[config.mk]
export PLATFORM = ihp-sg13g2
export DESIGN_NAME = cam_entry_mgr
export DESIGN_NICKNAME = d
export VERILOG_FILES = /design/src/rtl/cam_pkg.sv /design/src/rtl/priority_encoder.sv /design/src/rtl/cam_entry_mgr.sv
export SDC_FILE = /design/constraint.sdc
export NUM_CORES = 1
export LEC_CHECK = 0
export BUFFER_PORTS_ARGS = -buffer_cell sg13g2_buf_4
export CORE_MARGIN = 20
export CORE_UTILIZATION = 45
export DETAILED_ROUTE_END_ITERATION = 16
export GPL_ROUTABILITY_DRIVEN = 0
export GPL_TIMING_DRIVEN = 1
export PLACE_DENSITY = 0.79
export SETUP_SLACK_MARGIN = 0.4
export SLEW_MARGIN = 15
export SYNTH_ARGS = -nofsm -noshare
export SYNTH_HDL_FRONTEND = slang
export SYNTH_SLANG_ARGS = --single-unit
[constraint.sdc]
create_clock -name clk -period 1.6 [get_ports clk]
set_input_delay 0.08 -clock clk [delete_from_list [all_inputs] [get_ports clk]]
set_output_delay 0.08 -clock clk [all_outputs]
set_load 0.1 [all_outputs]
[src/rtl/cam_pkg.sv]
// ============================================================================
//  Module : cam_pkg
//  Brief  : Shared encodings for the CAM entry manager: command opcodes,
//           response status codes and controller state constants.
//  Rev    : 1.0  initial release
// ============================================================================
`default_nettype none

package cam_pkg;

    // Command opcodes; the opcode doubles as the CAM write_delete flag
    localparam logic OP_INSERT = 1'b0;
    localparam logic OP_DELETE = 1'b1;

    // Response status codes
    typedef logic [1:0] status_t;
    localparam status_t ST_OK       = 2'd0;
    localparam status_t ST_DUP      = 2'd1;
    localparam status_t ST_FULL     = 2'd2;
    localparam status_t ST_NOTFOUND = 2'd3;

    // Controller states
    localparam logic [2:0] S_IDLE   = 3'd0;
    localparam logic [2:0] S_LOOKUP = 3'd1;
    localparam logic [2:0] S_DECIDE = 3'd2;
    localparam logic [2:0] S_ISSUE  = 3'd3;
    localparam logic [2:0] S_WAIT   = 3'd4;
    localparam logic [2:0] S_RESP   = 3'd5;

endpackage

`default_nettype wire

[src/rtl/priority_encoder.sv]
// ============================================================================
//  Module : priority_encoder
//  Brief  : Combinational priority encoder. LSB_PRIORITY = "HIGH" makes the
//           lowest set index win; anything else makes the highest index win.
//  Rev    : 1.0  initial release
// ============================================================================
`default_nettype none

module priority_encoder #(
    parameter int    WIDTH        = 4,
    parameter string LSB_PRIORITY = "LOW",
    localparam int   ENC_W        = (WIDTH > 1) ? $clog2(WIDTH) : 1
) (
    input  logic [WIDTH-1:0] input_unencoded,
    output logic             output_valid,
    output logic [ENC_W-1:0] output_encoded
);

    assign output_valid = |input_unencoded;

    generate
        if (LSB_PRIORITY == "HIGH") begin : g_lsb_high
            // Scan downwards so the last (lowest) set bit wins
            always_comb begin
                output_encoded = '0;
                for (int i = WIDTH - 1; i >= 0; i--) begin
                    if (input_unencoded[i]) begin
                        output_encoded = ENC_W'(i);
                    end
                end
            end
        end else begin : g_msb_high
            // Scan upwards so the last (highest) set bit wins
            always_comb begin
                output_encoded = '0;
                for (int i = 0; i < WIDTH; i++) begin
                    if (input_unencoded[i]) begin
                        output_encoded = ENC_W'(i);
                    end
                end
            end
        end
    endgenerate

endmodule

`default_nettype wire

[src/rtl/cam_entry_mgr.sv]
// ============================================================================
//  Module : cam_entry_mgr
//  Brief  : Command-side controller for the SRL-based CAM. Turns keyed
//           INSERT/DELETE commands into lookup-then-write sequences, keeps
//           the valid bitmap and entry count, allocates the lowest free
//           entry and returns one status response per command.
//  Rev    : 1.0  initial release
// ============================================================================
`default_nettype none

module cam_entry_mgr
    import cam_pkg::*;
#(
    parameter int  DATA_WIDTH  = 64,
    parameter int  ADDR_WIDTH  = 5,
    parameter int  SLICE_WIDTH = 4,
    localparam int MASK_W      = (DATA_WIDTH + SLICE_WIDTH - 1) / SLICE_WIDTH,
    localparam int ENTRIES     = 2 ** ADDR_WIDTH
) (
    input  logic                  clk,
    input  logic                  rst,

    input  logic                  cmd_valid,
    output logic                  cmd_ready,
    input  logic                  cmd_op,
    input  logic [DATA_WIDTH-1:0] cmd_key,
    input  logic [MASK_W-1:0]     cmd_mask,

    output logic                  rsp_valid,
    input  logic                  rsp_ready,
    output logic [1:0]            rsp_status,
    output logic [ADDR_WIDTH-1:0] rsp_addr,

    output logic [ADDR_WIDTH-1:0] cam_write_addr,
    output logic [DATA_WIDTH-1:0] cam_write_data,
    output logic                  cam_write_delete,
    output logic                  cam_write_enable,
    input  logic                  cam_write_busy,
    output logic [DATA_WIDTH-1:0] cam_compare_data,
    output logic [MASK_W-1:0]     cam_select_mask,
    input  logic [ENTRIES-1:0]    cam_match_many,

    output logic [ADDR_WIDTH:0]   entry_count,
    output logic                  full,
    output logic                  empty
);

    localparam logic [ADDR_WIDTH:0] C_ENTRIES = (ADDR_WIDTH + 1)'(ENTRIES);
    localparam logic [ADDR_WIDTH:0] C_ONE     = (ADDR_WIDTH + 1)'(1);

    logic [2:0]            r_state;
    logic                  r_op;
    logic [DATA_WIDTH-1:0] r_key;
    logic [MASK_W-1:0]     r_mask;
    logic [ENTRIES-1:0]    r_valid;
    logic [ADDR_WIDTH:0]   r_count;
    logic [ADDR_WIDTH-1:0] r_addr;
    status_t               r_status;

    logic [ENTRIES-1:0]    w_hit_vec;
    logic                  w_hit;
    logic [ADDR_WIDTH-1:0] w_hit_addr;
    logic                  w_free_valid;
    logic [ADDR_WIDTH-1:0] w_free_addr;

    // Stale match bits from never-written or deleted entries are masked off
    assign w_hit_vec = cam_match_many & r_valid;

    priority_encoder #(
        .WIDTH        (ENTRIES),
        .LSB_PRIORITY ("HIGH")
    ) u_hit_enc (
        .input_unencoded (w_hit_vec),
        .output_valid    (w_hit),
        .output_encoded  (w_hit_addr)
    );

    priority_encoder #(
        .WIDTH        (ENTRIES),
        .LSB_PRIORITY ("HIGH")
    ) u_free_enc (
        .input_unencoded (~r_valid),
        .output_valid    (w_free_valid),
        .output_encoded  (w_free_addr)
    );

    // Held key/mask drive both the compare port and the write port; the
    // opcode doubles as the delete flag
    assign cam_compare_data = r_key;
    assign cam_select_mask  = r_mask;
    assign cam_write_data   = r_key;
    assign cam_write_addr   = r_addr;
    assign cam_write_delete = r_op;
    assign cam_write_enable = (r_state == S_ISSUE) & ~rst;

    assign cmd_ready   = (r_state == S_IDLE) & ~cam_write_busy & ~rst;
    assign rsp_valid   = (r_state == S_RESP);
    assign rsp_status  = r_status;
    assign rsp_addr    = r_addr;

    assign entry_count = r_count;
    assign full        = (r_count == C_ENTRIES);
    assign empty       = (r_count == '0);

    // Command sequencing: accept, look up, decide, write, respond
    always_ff @(posedge clk) begin
        if (rst) begin
            r_state  <= S_IDLE;
            r_op     <= OP_INSERT;
            r_key    <= '0;
            r_mask   <= '0;
            r_valid  <= '0;
            r_count  <= '0;
            r_addr   <= '0;
            r_status <= ST_OK;
        end else begin
            case (r_state)
                S_IDLE: begin
                    if (cmd_valid && cmd_ready) begin
                        r_op    <= cmd_op;
                        r_key   <= cmd_key;
                        r_mask  <= cmd_mask;
                        r_state <= S_LOOKUP;
                    end
                end
                S_LOOKUP: begin
                    // CAM registers its match vector during this cycle
                    r_state <= S_DECIDE;
                end
                S_DECIDE: begin
                    if (r_op == OP_DELETE) begin
                        if (w_hit) begin
                            r_addr  <= w_hit_addr;
                            r_state <= S_ISSUE;
                        end else begin
                            r_status <= ST_NOTFOUND;
                            r_addr   <= '0;
                            r_state  <= S_RESP;
                        end
                    end else if (w_hit) begin
                        r_status <= ST_DUP;
                        r_addr   <= w_hit_addr;
                        r_state  <= S_RESP;
                    end else if (full || !w_free_valid) begin
                        r_status <= ST_FULL;
                        r_addr   <= '0;
                        r_state  <= S_RESP;
                    end else begin
                        r_addr  <= w_free_addr;
                        r_state <= S_ISSUE;
                    end
                end
                S_ISSUE: begin
                    r_state <= S_WAIT;
                end
                S_WAIT: begin
                    if (!cam_write_busy) begin
                        r_valid[r_addr] <= (r_op == OP_INSERT);
                        r_count  <= (r_op == OP_INSERT) ? (r_count + C_ONE)
                                                        : (r_count - C_ONE);
                        r_status <= ST_OK;
                        r_state  <= S_RESP;
                    end
                end
                S_RESP: begin
                    if (rsp_ready) begin
                        r_state <= S_IDLE;
                    end
                end
                default: begin
                    r_state <= S_IDLE;
                end
            endcase
        end
    end

endmodule

`default_nettype wire

; Word level (Yosys, flattened, before mapping)
; Index checks and enable logic that the tools add are counted.
; W data, S select, Z words.
[word_totals]
mem_bits_rw = 0
inputBits = 118
memories = 0
regBits = 129
rom_bits = 0
latch_bits = 0
[op_classes]
n_mul = 0
n_shift = 0
n_eq_ne = 11
n_reduce_logical = 13
add_sub_neg = 2
mux = 86
div_mod_pow = 0
n_bitwise = 8
n_lt_le_gt_ge = 2
[op_table]
columns = op, count
row1 = $mux W5, 68
row2 = $reduce_or A32 Y1, 2
row3 = $and A32 B32 Y32, 1
row4 = $bwmux W32, 1
row5 = $not A32 Y32, 1
row6 = $mux W3, 7
row7 = $pmux W3 S6, 1
row8 = $mux W2, 5
row9 = $add A6 B1 Y6 const B, 1
row10 = $eq A3 B2 Y1 const B, 2
row11 = $eq A3 B3 Y1 const B, 2
row12 = $eq A6 B6 Y1 const B, 1
row13 = $logic_not A6 Y1, 1
row14 = $lt A5 B6 Y1 const B, 1
row15 = $mux W6, 1
row16 = $sub A6 B1 Y6 const B, 1
row17 = $demux W1 S5, 1
row18 = $ge A5 B1 Y1 const B, 1
row19 = $ne A2 B1 Y1 const B, 2
row20 = $ne A4 B3 Y1 const B, 1
row21 = $pmux W2 S2, 1
row22 = $reduce_and A2 Y1, 2
row23 = $reduce_and A4 Y1, 1
row24 = $and A1 B1 Y1, 3
row25 = other kinds (11), 14

; Depth between registers and ports, before layout
; Gate-level depths: netlist of run 1.
[depth]
depth_word = 36
mapped_depth = 8

; Modules after synthesis
; Synthesis of run 1 repeated with hierarchy kept, for this count alone.
[hier_totals]
cells_unflattened = 922
area_unflattened_um2 = 13499.0
[by_module_without_submodules]
columns = mod, seq_area_each_um2, cells_each, area_each_um2, n_inst
row1 = cam_entry_mgr, 6319.6, 772, 12094.7, 1
row2 = priority_encoder, 0.0, 75, 702.1, 2

; Worst setup path before layout of run 1
; Ideal clock, no wire load.
[synth_timing]
path_kind = register to register
startpoint = register r_count[0], in the netlist entry_count[0]
endpoint = register r_status[1], in the netlist rsp_status[1]
setup_slack_ns = -0.110
setup_ns = 0.120
period_less_slack_ns = 1.710
path_stages_with_launch = 8
arrival_time_ns = 1.589
n_path_buf = 1
path_cell_list = dfrbpq_1 -> buf_1 -> nor2_1 -> and3_1 -> a21oi_1 -> mux2_1 -> a22oi_1 -> nand2_1
[synth_via]
elab_chain_cells = 4
[synth_lines]
columns = item, line
row1 = from (decl), cam_entry_mgr.sv:56  ; logic [ADDR_WIDTH:0] r_count;
row2 = from (signal assigned), cam_entry_mgr.sv:159  ; r_count <= (r_op == OP_INSERT) ? (r_count + C_ONE)
row3 = $eq A6 B6 Y1, cam_entry_mgr.sv:102  ; assign full = (r_count == C_ENTRIES);
row4 = net full, cam_entry_mgr.sv:44  ; output logic full,
row5 = $logic_or A1 B1 Y1, cam_entry_mgr.sv:144  ; end else if (full || !w_free_valid) begin
row6 = $ne A4 B3 Y1 (no source line), --
row7 = $reduce_and A4 Y1 (no source line), --
row8 = to (signal assigned), cam_entry_mgr.sv:115  ; r_status <= ST_OK;
row9 = to (signal assigned), cam_entry_mgr.sv:141  ; r_status <= ST_DUP;
row10 = to (signal assigned), cam_entry_mgr.sv:145  ; r_status <= ST_FULL;
row11 = to (decl), cam_entry_mgr.sv:58  ; status_t r_status;
; The timed path passes the listed nets, and every way through them passes these cells.
; A chain may end at the register's enable or synchronous reset.

; Worst setup path in the final report of run 1
[layout_timing]
startpoint = register r_valid[28]
endpoint = register r_status[0], in the netlist rsp_status[0]
[layout_via]
elab_chain_cells = 6
elab_cells_between_ends = 12
cone_classes = eq/ne (2) / mux (3) / bitwise (2) / reduce/logical (5)
[layout_lines]
columns = item, line
row1 = from (decl), cam_entry_mgr.sv:55  ; logic [ENTRIES-1:0] r_valid;
row2 = "from (signal, indexed assignment)", cam_entry_mgr.sv:158  ; r_valid[r_addr] <= (r_op == OP_INSERT);
row3 = $not A32 Y32, cam_entry_mgr.sv:82  ; .input_unencoded (~r_valid),
row4 = $reduce_or A32 Y1, priority_encoder.sv:19  ; assign output_valid = |input_unencoded;
row5 = $logic_not A1 Y1, cam_entry_mgr.sv:144
row6 = $logic_or A1 B1 Y1, cam_entry_mgr.sv:144
row7 = $ne A4 B3 Y1 (no source line), --
row8 = $reduce_and A4 Y1 (no source line), --
row9 = to (signal assigned), cam_entry_mgr.sv:141
row10 = to (signal assigned), cam_entry_mgr.sv:145
row11 = to (signal assigned), cam_entry_mgr.sv:161  ; r_status <= ST_OK;
; Several ways; a longest one is shown, not always the timed one.

==> qor.yml, run 1 <==
dr.pass1.iters: 4
coreArea_um2: 28420
grt-ovfl-total: 0
drv_fanout: 1
slew_violations: 0
vias_per_cell: 5.880
ys_seq_elements: 129
pin_count: 286
tightest_slew_ns: 0.3357
taps: 0
powerDensity_nw_per_um2: 470.4
die_h_um: 211.3
mostFrequentLayoutCell: "buf_4"
grt_max_degree: 17
htreeDepth: 5
r2r-start: "r_valid[28]"
maxSlewHeadroom_pct: 86.61
final.min_clock_period_ns: 1.468
hold_violations: 0
status: "finished with violations"
antenna_found_initial: 0
worst_setup_path_start_kind: "flop"
fin_setup_tns_ns: 0
avgRoutedWirePerCell_um: 30.41
drv_cap: 0
fmax_mhz: 681.0
synth_top_cell_area_share_pct: 47.85
drive_gt1_share_pct: 35.45
portBuffers: 285
syn_area_per_cell_um2: 14.74
synth_area_leader_cell: "dfrbpq_1"
layout_common_cells: "292 x buf_4, 145 x nand2_1, 143 x buf_1, 129 x tiehi, 113 x a21oi_1"
cp_num_buf_inv: 3
hp-class: "input pin to flop"
crit_chain: "a22oi_1 -> nand4_1 -> buf_2 -> nor4_2 -> buf_2 -> buf_2 -> and2_1 -> a22oi_1 -> o21ai_1"
area_delta_synth_final_pct: 69.24
die-area_um2: 44660
grt_setup_unrepaired: "yes"
yosysWarnings: 1
antennaDiodeCount: 0
routed_wirelength_um: 46070
grt_pass1_wl_um: 64350
r2r_slack_ns: 0.13
crit_fanout: 5
clk_pin_slew_ns: 0.03
vias: 8908
clk_latency_ns: 0.37
first_global_vias: 8546
grt_usage_pct: 12.67
dpl.hpwl_um: 30700
placementRows: 44
fin_crit_sh_pct: 91.78
initial_utilization_pct: 46.48
p_total_mw: 10.52
violations: "max-fanout violations"
nets: 1630
end_kind: "flop"
vdd_ir_drop_max_mv: 5.611
arrival_ns: 1.70
cts_made_buffers: 49
crit_cells: 9
cp-endpoint: "rsp_status[0]"
r2r_cells: 9
synthCells: 896
setup-violations-final: 0
synthTopCellsByArea: "dfrbpq_1 48%, nand2_1 11%, a21oi_1 8.9%, buf_1 6.8%, o21ai_1 2.4%"
crit_slowest_cell: "dfrbpq_2"
drtIter0Drc: 702
critPathTopFamily: "simple AND/OR/NAND/NOR gates"
worst_ep_required_time_ns: 1.83
skew_ns: 0.007936
leakagePower_nw: 626.4
drc_errors: 0
cts.sinks: 129
cts_root_buf: "buf_8"
clockBufferDepth: 3
setup_slack_ns: 0.1315
worstSetupStartpoint: "r_valid[28]"
antenna_left: 0
synth_seq_area_share_pct: 47.85
synth_area_um2: 13210
die_x_um: 211.3
reg2reg_to: "rsp_status[0]"
crit_type: "flop to flop"
post-place-ws_ns: 0.01402
cpPeakStageDelay_ns: 0.20
cts_tree: "built"
yosys.cell_types.count: 33
crit_path_frequent_cell: "buf_2"
[layout make-up]
class | instances | area [um^2]
Timing Repair Buffer | 575 | 7359
Multi-Input combinational cell | 610 | 6027
Fill cell | 1041 | 6066
Sequential cell | 129 | 6367
Inverter | 18 | 127.0
Clock inverter | 1 | 5.443
Clock buffer | 53 | 1533
Tie cell | 129 | 936.2
[state kept, by name, indices dropped and copies added (netlist names)]
register and count:
entry_count 6, rsp_status 2, cam_select_mask 16, cam_compare_data 64, cam_write_delete 1, r_state 3, r_valid 32, cam_write_addr 5
[cells in the mapped netlist (all sizes together)]
| master | instances |
|---|---|
| nand2 | 198 |
| buf | 138 |
| a21oi | 130 |
| dfrbpq | 129 |
| o21ai | 35 |
| nor2 | 30 |
| a22oi | 28 |
| nand4 | 25 |
| nor3 | 22 |
| and2 | 20 |
| nand2b | 19 |
| inv | 18 |
| and3 | 17 |
| nand3 | 17 |
| or3 | 12 |
| nor2b | 11 |
| mux2 | 9 |
| nor4 | 9 |
| a221oi | 7 |
| xnor2 | 7 |
| a21o | 6 |
| and4 | 4 |
| or2 | 4 |
| tiehi | 1 |
[what timing repair did]
item	CTS	global route
pin swaps	39	46
setup buffers	54	42
hold endpoints to repair	86	0
gates resized for setup	69	62
hold buffers	83	0
endpoints found under the setup margin	119	95
[through the flow]
stage | utilization [%] | instance area, um^2 | instances | hold slack [ns]
finish | 78.66 | 22360 | 1515 | 0.02661
global route | 78.66 | 22360 | 1515 | 0.02683
CTS | 76.49 | 21740 | 1473 | 0.008971
detailed placement | 64.01 | 18190 | 1282 | 0.2433
global placement | 64.01 | 18190 | 1282 | 0.2446
floorplan | - | 14780 | 1024 | 0.1789
[cells by family (layout without fill, tap and decap cells)]
family                 count (synthesis)  after routing  share of synthesized area [%]
multiplexers                           9              9                          1.278
XOR/XNOR                               7              7                         0.7693
buffers and inverters                156            647                          9.630
other                                  1            129                        0.05495
flip-flops                           129            129                          47.85
AO/OA/AOI/OAI                        206            206                          14.98
AND/OR/NAND/NOR                      388            388                          25.44
[where the power goes]
part	switching [mW]	internal [mW]	total (mW)
Sequential	0.0822	4.53	4.61
Combinational	1.08	0.589	1.67
Clock	1.25	2.99	4.24
Total	2.41	8.11	10.5
[layer usage]
layer | wire length (um) | track usage, % | share of wire [%]
Metal5 | 139 | 0.06225 | 0.30
Metal4 | 3188 | 0.7521 | 6.9
Metal3 | 18550 | 18.39 | 40
Metal2 | 24200 | 33.26 | 53
[worst min-delay path by stage]
stage | slack (ns) | from | depth (start not counted) | endpoint
2_1_floorplan | 0.18 | cmd_key[26] | 2 | cam_compare_data[26]
3_3_place_gp | 0.24 | rst | 2 | entry_count[3]
3_5_place_dp | 0.24 | rst | 2 | entry_count[4]
4_1_cts | 0.009 | rst | 3 | r_valid[20]
5_1_grt | 0.03 | rst | 3 | r_valid[20]
6_report | 0.03 | rst | 3 | r_valid[20]
[worst min-delay path, delay by kind of cell]
family / cells / cell delay (ns)
AND/OR/NAND/NOR: 1 / 0.10
buffers and inverters: 2 / 0.17
Note: power is estimated with default switching activity, not from simulation.
==> run 2: changes to the inputs <==
--- a/config.mk
+++ b/config.mk
@@ -11,7 +11,7 @@
 export DETAILED_ROUTE_END_ITERATION = 16
 export GPL_ROUTABILITY_DRIVEN = 0
 export GPL_TIMING_DRIVEN = 1
-export PLACE_DENSITY = 0.79
+export PLACE_DENSITY = 0.82
 export SETUP_SLACK_MARGIN = 0.4
 export SLEW_MARGIN = 15
 export SYNTH_ARGS = -nofsm -noshare
==> constraint.sdc (replaced) <==
create_clock -name clk -period 1.2 [get_ports clk]
set_input_delay 0.06 -clock clk [delete_from_list [all_inputs] [get_ports clk]]
set_output_delay 0.06 -clock clk [all_outputs]
set_load 0.1 [all_outputs]
==> qor.yml, run 2 <==
dpl.hpwl_um: 31140
synthXorXnorAreaFrac_pct: 0.7693
cts.sinks: 129
grt-worst-endpoint: "cam_write_addr[3]$_SDFFE_PP0P_/D"
status: "did not finish"
htreeDepth: 5
synth_compound_area_share_pct: 14.98
haltStage: "global routing"
synthCells: 896
muxShareOfSynthArea_pct: 1.278
synth_top_cell_area_share_pct: 47.85
cts_made_buffers: 49
place_area_um2: 19280
grt_max_degree: 17
synth_comb_area_leader: "simple AND/OR/NAND/NOR gates"
toolErrorMsg: "[ERROR DPL-0038] Utilization greater than 100%, impossible to legalize"
portBuffers: 285
ys_seq_elements: 129
synth.most_common_cell: "nand2_1"
initial_utilization_pct: 46.48
yosys.cell_types.count: 33
placedCellCount: 1349
worst-ep-kind: "register input"
synth.top_cells.by_count: "198 x nand2_1, 130 x a21oi_1, 129 x dfrbpq_1"
clockBufferDepth: 3
synthTopCellsByArea: "dfrbpq_1 48%, nand2_1 11%, a21oi_1 8.9%, buf_1 6.8%, o21ai_1 2.4%"
placementRows: 44
die_x_um: 211.3
synth_area_leader_cell: "dfrbpq_1"
synthSimpleGateAreaFrac_pct: 25.44
yosysWarnings: 1
die_h_um: 211.3
ys.flop_type: "dfrbpq_1"
synth_seq_area_share_pct: 47.85
syn_area_per_cell_um2: 14.74
pin_count: 286
cts_root_buf: "buf_8"
synth_area_um2: 13210
[run 2: cell counts after synthesis]
Identical to the previous run, type by type.
[run 2: stage by stage]
step                util [%]  TNS [ns]  setup slack [ns]
floorplan                  -    -3.794           -0.1612
global placement       67.85   -0.4813          -0.08721
detailed placement     67.85   -0.6495          -0.09967
CTS                    93.31   -0.6728           -0.1118
[run 2: cells by family after synthesis]
logic type	after synthesis
compound gates	206
xor+xnor	7
buf+inv	156
flops	129
mux	9
other cells	1
simple gates	388
[run 2: what timing repair did]
item                                   4_1_cts
hold buffers                                83
gates resized for setup                    464
setup buffers                               67
endpoints found under the hold margin       83
pin swaps                                  115
setup endpoints to repair                  297
==> run 3: changes to the inputs <==
--- a/config.mk
+++ b/config.mk
@@ -7,12 +7,11 @@
 export LEC_CHECK = 0
 export BUFFER_PORTS_ARGS = -buffer_cell sg13g2_buf_4
 export CORE_MARGIN = 20
-export CORE_UTILIZATION = 45
+export CORE_UTILIZATION = 30
 export DETAILED_ROUTE_END_ITERATION = 16
 export GPL_ROUTABILITY_DRIVEN = 0
 export GPL_TIMING_DRIVEN = 1
-export PLACE_DENSITY = 0.82
-export SETUP_SLACK_MARGIN = 0.4
+export PLACE_DENSITY_LB_ADDON = 0.15
 export SLEW_MARGIN = 15
 export SYNTH_ARGS = -nofsm -noshare
 export SYNTH_HDL_FRONTEND = slang
==> constraint.sdc (replaced) <==
create_clock -name clk -period 1.6 [get_ports clk]
set_input_delay 0.08 -clock clk [delete_from_list [all_inputs] [get_ports clk]]
set_output_delay 0.08 -clock clk [all_outputs]
set_load 0.1 [all_outputs]
==> qor.yml, run 3 (synthesis gave the netlist of run 1 again) <==
status: "finished with violations"
violations: "max-fanout violations"
hp-class: "input pin to flop"
htreeDepth: 5
antenna_left: 0
skew_ns: 0.007946
leakagePower_nw: 1535
wl_metal4_um: 1020
grt_max_degree: 17
clockBufferDepth: 3
antenna_found_initial: 0
placementRows: 54
drv_fanout: 1
cts_tree: "built"
stdcell_area_um2: 20880
end_kind: "flop"
area_delta_synth_final_pct: 58.05
fin_setup_tns_ns: 0
place_area_um2: 17980
crit_slowest_cell: "nand4_1"
maxSlewHeadroom_pct: 86.67
drive_gt1_share_pct: 25.04
tightest_slew_ns: 0.3342
hold_violations: 0
grt-busiest-layer: "Metal2"
worst_setup_path_start_kind: "flop"
drtIter0Drc: 384
cpPeakStageDelay_ns: 0.25
vias_per_cell: 5.427
clk_latency_ns: 0.37
grt_usage_pct: 8.381
crit_fanout: 6
crit_chain: "a22oi_1 -> nand4_1 -> nor4_2 -> buf_1 -> mux2_2 -> nand2b_1 -> and2_1"
grt_pass1_wl_um: 59090
avgRoutedWirePerCell_um: 28.01
die_h_um: 249.8
dr.pass1.iters: 4
worst_ep_required_time_ns: 1.85
die_x_um: 249.8
crit_type: "flop to flop"
mostFrequentLayoutCell: "buf_4"
critPathTopFamily: "simple AND/OR/NAND/NOR gates"
r2r-start: "r_valid[7]"
die-area_um2: 62420
postCtsSetupBuffers: 0
portBuffers: 285
antennaDiodeCount: 0
min_from: "cmd_valid"
fin_crit_sh_pct: 94.24
use_metal3_pct: 13.24
vdd_ir_drop_max_mv: 9.796
gr-usage-metal2_pct: 20.94
cts_root_buf: "buf_8"
cts.sinks: 129
route.metal3.wl_um: 17720
drv_cap: 0
nets: 1537
powerDensity_nw_per_um2: 494.8
dpl.hpwl_um: 32000
coreArea_um2: 42720
layout_common_cells: "286 x buf_4, 198 x nand2_1, 130 x a21oi_1, 129 x dfrbpq_1, 129 x tiehi"
routed_wirelength_um: 39720
taps: 0
grt-ovfl-total: 0
grt_setup_unrepaired: "no"
initial_utilization_pct: 30.92
fmax_mhz: 663.2
cp_num_buf_inv: 1
vias: 7695
drc_errors: 0
setup-violations-final: 0
arrival_ns: 1.76
metal4_usage_pct: 0.1755
slew_violations: 0
worstSetupStartpoint: "r_valid[7]"
final.min_clock_period_ns: 1.508
wl_metal2_um: 20970
cts_made_buffers: 49
p_total_mw: 10.33
largest_reg_flops: 64
pin_count: 286
clk_pin_slew_ns: 0.03
first_global_vias: 8135
==> run 3: worst paths after layout <==
check                           depth (start not counted)  slack [ns]                   end
worst max-delay path                                    7        0.09            r_state[2]
worst min-delay path                                    5        0.09  cam_compare_data[43]
worst max register to register                          7        0.09            r_state[2]
worst min register to register                          2        0.30   cam_select_mask[14]
==> run 3: stage by stage <==
stage | std cells | util (%) | setup WS (ns) | hold WS (ns)
after global placement | 1284 | 42.10 | 0.07143 | 0.2398
after CTS | 1418 | 48.84 | 0.1040 | 0.06737
after global routing | 1418 | 48.87 | 0.0003545 | 0.09422
after floorplan | 1024 | - | 0.009542 | 0.1858
final | 1418 | 48.87 | 0.09211 | 0.09233
after detailed placement | 1284 | 42.10 | 0.1389 | 0.2391
==> run 3: tightest hold or removal path: stages <==
cell and delay (ns):
buf_4 0.06, and2_1 0.10, buf_8 0.10, nand2_1 0.04, a21oi_1 0.05
==> run 3: final cells by class <==
| cell class | instances | area [um^2] |
|---|---|---|
| Timing Repair Buffer | 482 | 6392 |
| Tie cell | 129 | 936.2 |
| Clock inverter | 1 | 5.443 |
| Inverter | 18 | 97.98 |
| Clock buffer | 49 | 1504 |
| Multi-Input combinational cell | 610 | 5621 |
| Fill cell | 2510 | 21840 |
| Sequential cell | 129 | 6320 |
==> run 3: where the power goes <==
group / internal [mW] / total [mW] / switching (mW)
clock: 2.96 / 4.20 / 1.24
sequential: 4.52 / 4.60 / 0.0736
combinational: 0.535 / 1.53 / 0.994
total: 8.02 / 10.3 / 2.31
==> run 3: layer usage <==
layer / vias up / part of all wire (%)
Metal4: 0 / 2.6
Metal5: - / 0
Metal2: 3552 / 53
Metal1: 4002 / -
Metal3: 141 / 45
==> run 3: repair_timing <==
action | 4_1_cts | 5_1_grt
hold buffers | 84 | 0
hold endpoints to repair | 85 | 0
resized for setup | 0 | 1
endpoints found under the setup margin | 0 | 5
==> run 4: changes to the inputs <==
--- a/config.mk
+++ b/config.mk
@@ -8,6 +8,7 @@
 export BUFFER_PORTS_ARGS = -buffer_cell sg13g2_buf_4
 export CORE_MARGIN = 20
 export CORE_UTILIZATION = 30
+export CTS_BUF_LIST = sg13g2_buf_8
 export DETAILED_ROUTE_END_ITERATION = 16
 export GPL_ROUTABILITY_DRIVEN = 0
 export GPL_TIMING_DRIVEN = 1
==> qor.yml, run 4 (synthesis gave the netlist of run 1 again) <==
status: "finished with violations"
violations: "max-fanout violations"
cts.sinks: 129
slew_violations: 0
internal_power_mw: 7.293
portBuffers: 285
clk_latency_ns: 0.30
crit_slowest_cell: "nand4_1"
r2r_slack_ns: 0.12
clk_pin_slew_ns: 0.03
pin_count: 286
die_x_um: 249.8
antenna_found_initial: 0
reg2reg_to: "r_state[2]"
cts_made_buffers: 49
fin_crit_sh_pct: 92.77
final.min_clock_period_ns: 1.484
coreArea_um2: 42720
area_delta_synth_final_pct: 55.18
vdd_ir_drop_max_mv: 14.25
initial_utilization_pct: 30.92
grt_setup_unrepaired: "no"
avgRoutedWirePerCell_um: 27.97
tightest_slew_ns: 0.3337
hp-class: "input pin to flop"
first_global_vias: 8111
r2r-start: "r_valid[7]"
placementRows: 54
setup-violations-final: 0
crit_type: "flop to flop"
leakagePower_nw: 1545
postCtsSetupBuffers: 0
powerDensity_nw_per_um2: 462.1
min_from: "rsp_ready"
largest_reg_flops: 64
fillers: 2545
hold_violations: 0
critPathTopFamily: "simple AND/OR/NAND/NOR gates"
combPwrFrac_pct: 16.1
fin_setup_tns_ns: 0
pwr-share-clk_pct: 35.4
drv_cap: 0
routed_wirelength_um: 39610
end_kind: "flop"
worst_ep_required_time_ns: 1.78
cpPeakStageDelay_ns: 0.23
nets: 1535
cp_num_buf_inv: 1
grt_max_degree: 17
die_h_um: 249.8
worst_setup_path_start_kind: "flop"
crit_chain: "a22oi_1 -> nand4_1 -> nor4_2 -> buf_1 -> mux2_2 -> nand2b_1 -> and2_1"
p_seq_share_pct: 48.5
r2r_cells: 7
maxSlewHeadroom_pct: 86.69
cts_root_buf: "buf_8"
min_delay_path_depth: 4
dpl.hpwl_um: 32000
drv_fanout: 1
worstHoldEndpoint: "r_state[0]"
skew_ns: 0.01129
dr.pass1.iters: 4
p_sw_mw: 2.177
vias: 7649
drtIter0Drc: 362
vias_per_cell: 5.402
mostFrequentLayoutCell: "buf_4"
place_area_um2: 17980
layout_common_cells: "286 x buf_4, 198 x nand2_1, 130 x a21oi_1, 129 x dfrbpq_1, 129 x tiehi"
arrival_ns: 1.67
antennaDiodeCount: 0
cts_tree: "built"
drive_gt1_share_pct: 25.14
grt_pass1_wl_um: 58770
crit_fanout: 6
grt_usage_pct: 8.316
drc_errors: 0
die-area_um2: 62420
clockBufferDepth: 3
antenna_left: 0
switching_share_pct: 22.98
fmax_mhz: 673.7
taps: 0
htreeDepth: 5
stdcell_area_um2: 20500
grt-ovfl-total: 0
[run 4: cell count changes in the layout (fill, tap and decap cells not counted)]
cell	change
buf_2	+1
dlygate4sd3_1	-2
buf_8	+16
buf_16	-16
buf_1	-1
[run 4: power by group through the flow]
stage	Combinational (mW)	Sequential, mW	Clock [mW]
after floorplan	0.573	4.94	0
after global placement	1.39	4.63	0
after detailed placement	1.39	4.63	0
after CTS	1.53	4.60	3.43
after global routing	1.60	4.61	3.59
final	1.53	4.60	3.35
[run 4: how the worst max path moves through the flow]
stage,start,end,cells past startpoint
final,r_valid[7],r_state[2],7
after floorplan,entry_count[0],empty,4
after global routing,r_state[0],r_valid[18],7
after detailed placement,r_state[0],r_valid[18],7
after global placement,r_state[0],r_valid[18],7
after CTS,r_valid[4],r_state[2],7
[run 4: timing repair]
item	in CTS	in global routing
endpoints found under the setup margin	0	5
hold buffers	82	0
gates resized for setup	0	2
endpoints found under the hold margin	82	0
[run 4: layout make-up]
| class | instances | area [um^2] | area share (%) |
|---|---|---|---|
| clock buffer | 49 | 1156 | 5.639 |
| clock inverter | 1 | 5.443 | 0.02656 |
| inverter | 18 | 97.98 | 0.4780 |
| multi-input combinational | 610 | 5621 | 27.42 |
| sequential | 129 | 6320 | 30.83 |
| tie | 129 | 936.2 | 4.568 |
| timing repair buffer | 480 | 6361 | 31.03 |
[run 4: layer usage]
layer   track usage, %  vias to the layer above  wire [um]
Metal4          0.2036                        6        999
Metal1               -                     3993          -
Metal5               0                        -         31
Metal2           20.51                     3493      20850
Metal3           13.32                      157      17720
[run 4: tightest hold or removal path, cell delays in order]
cell and delay, ns:
buf_4 0.07, a21oi_1 0.09, o21ai_1 0.05, a21oi_1 0.05
[run 4: metrics by stage]
step                utilization, %  hold slack (ns)  setup WS [ns]  instances  power (mW)
detailed placement           42.10           0.2391         0.1389       1284       6.025
finish                       47.98          0.08145         0.1156       1416       9.472
global route                 47.98          0.05210       0.001085       1416       9.806
global placement             42.10           0.2398        0.07143       1284       6.023
CTS                          47.95          0.04681         0.1103       1416       9.551
floorplan                        -           0.1858       0.009542       1024       5.511
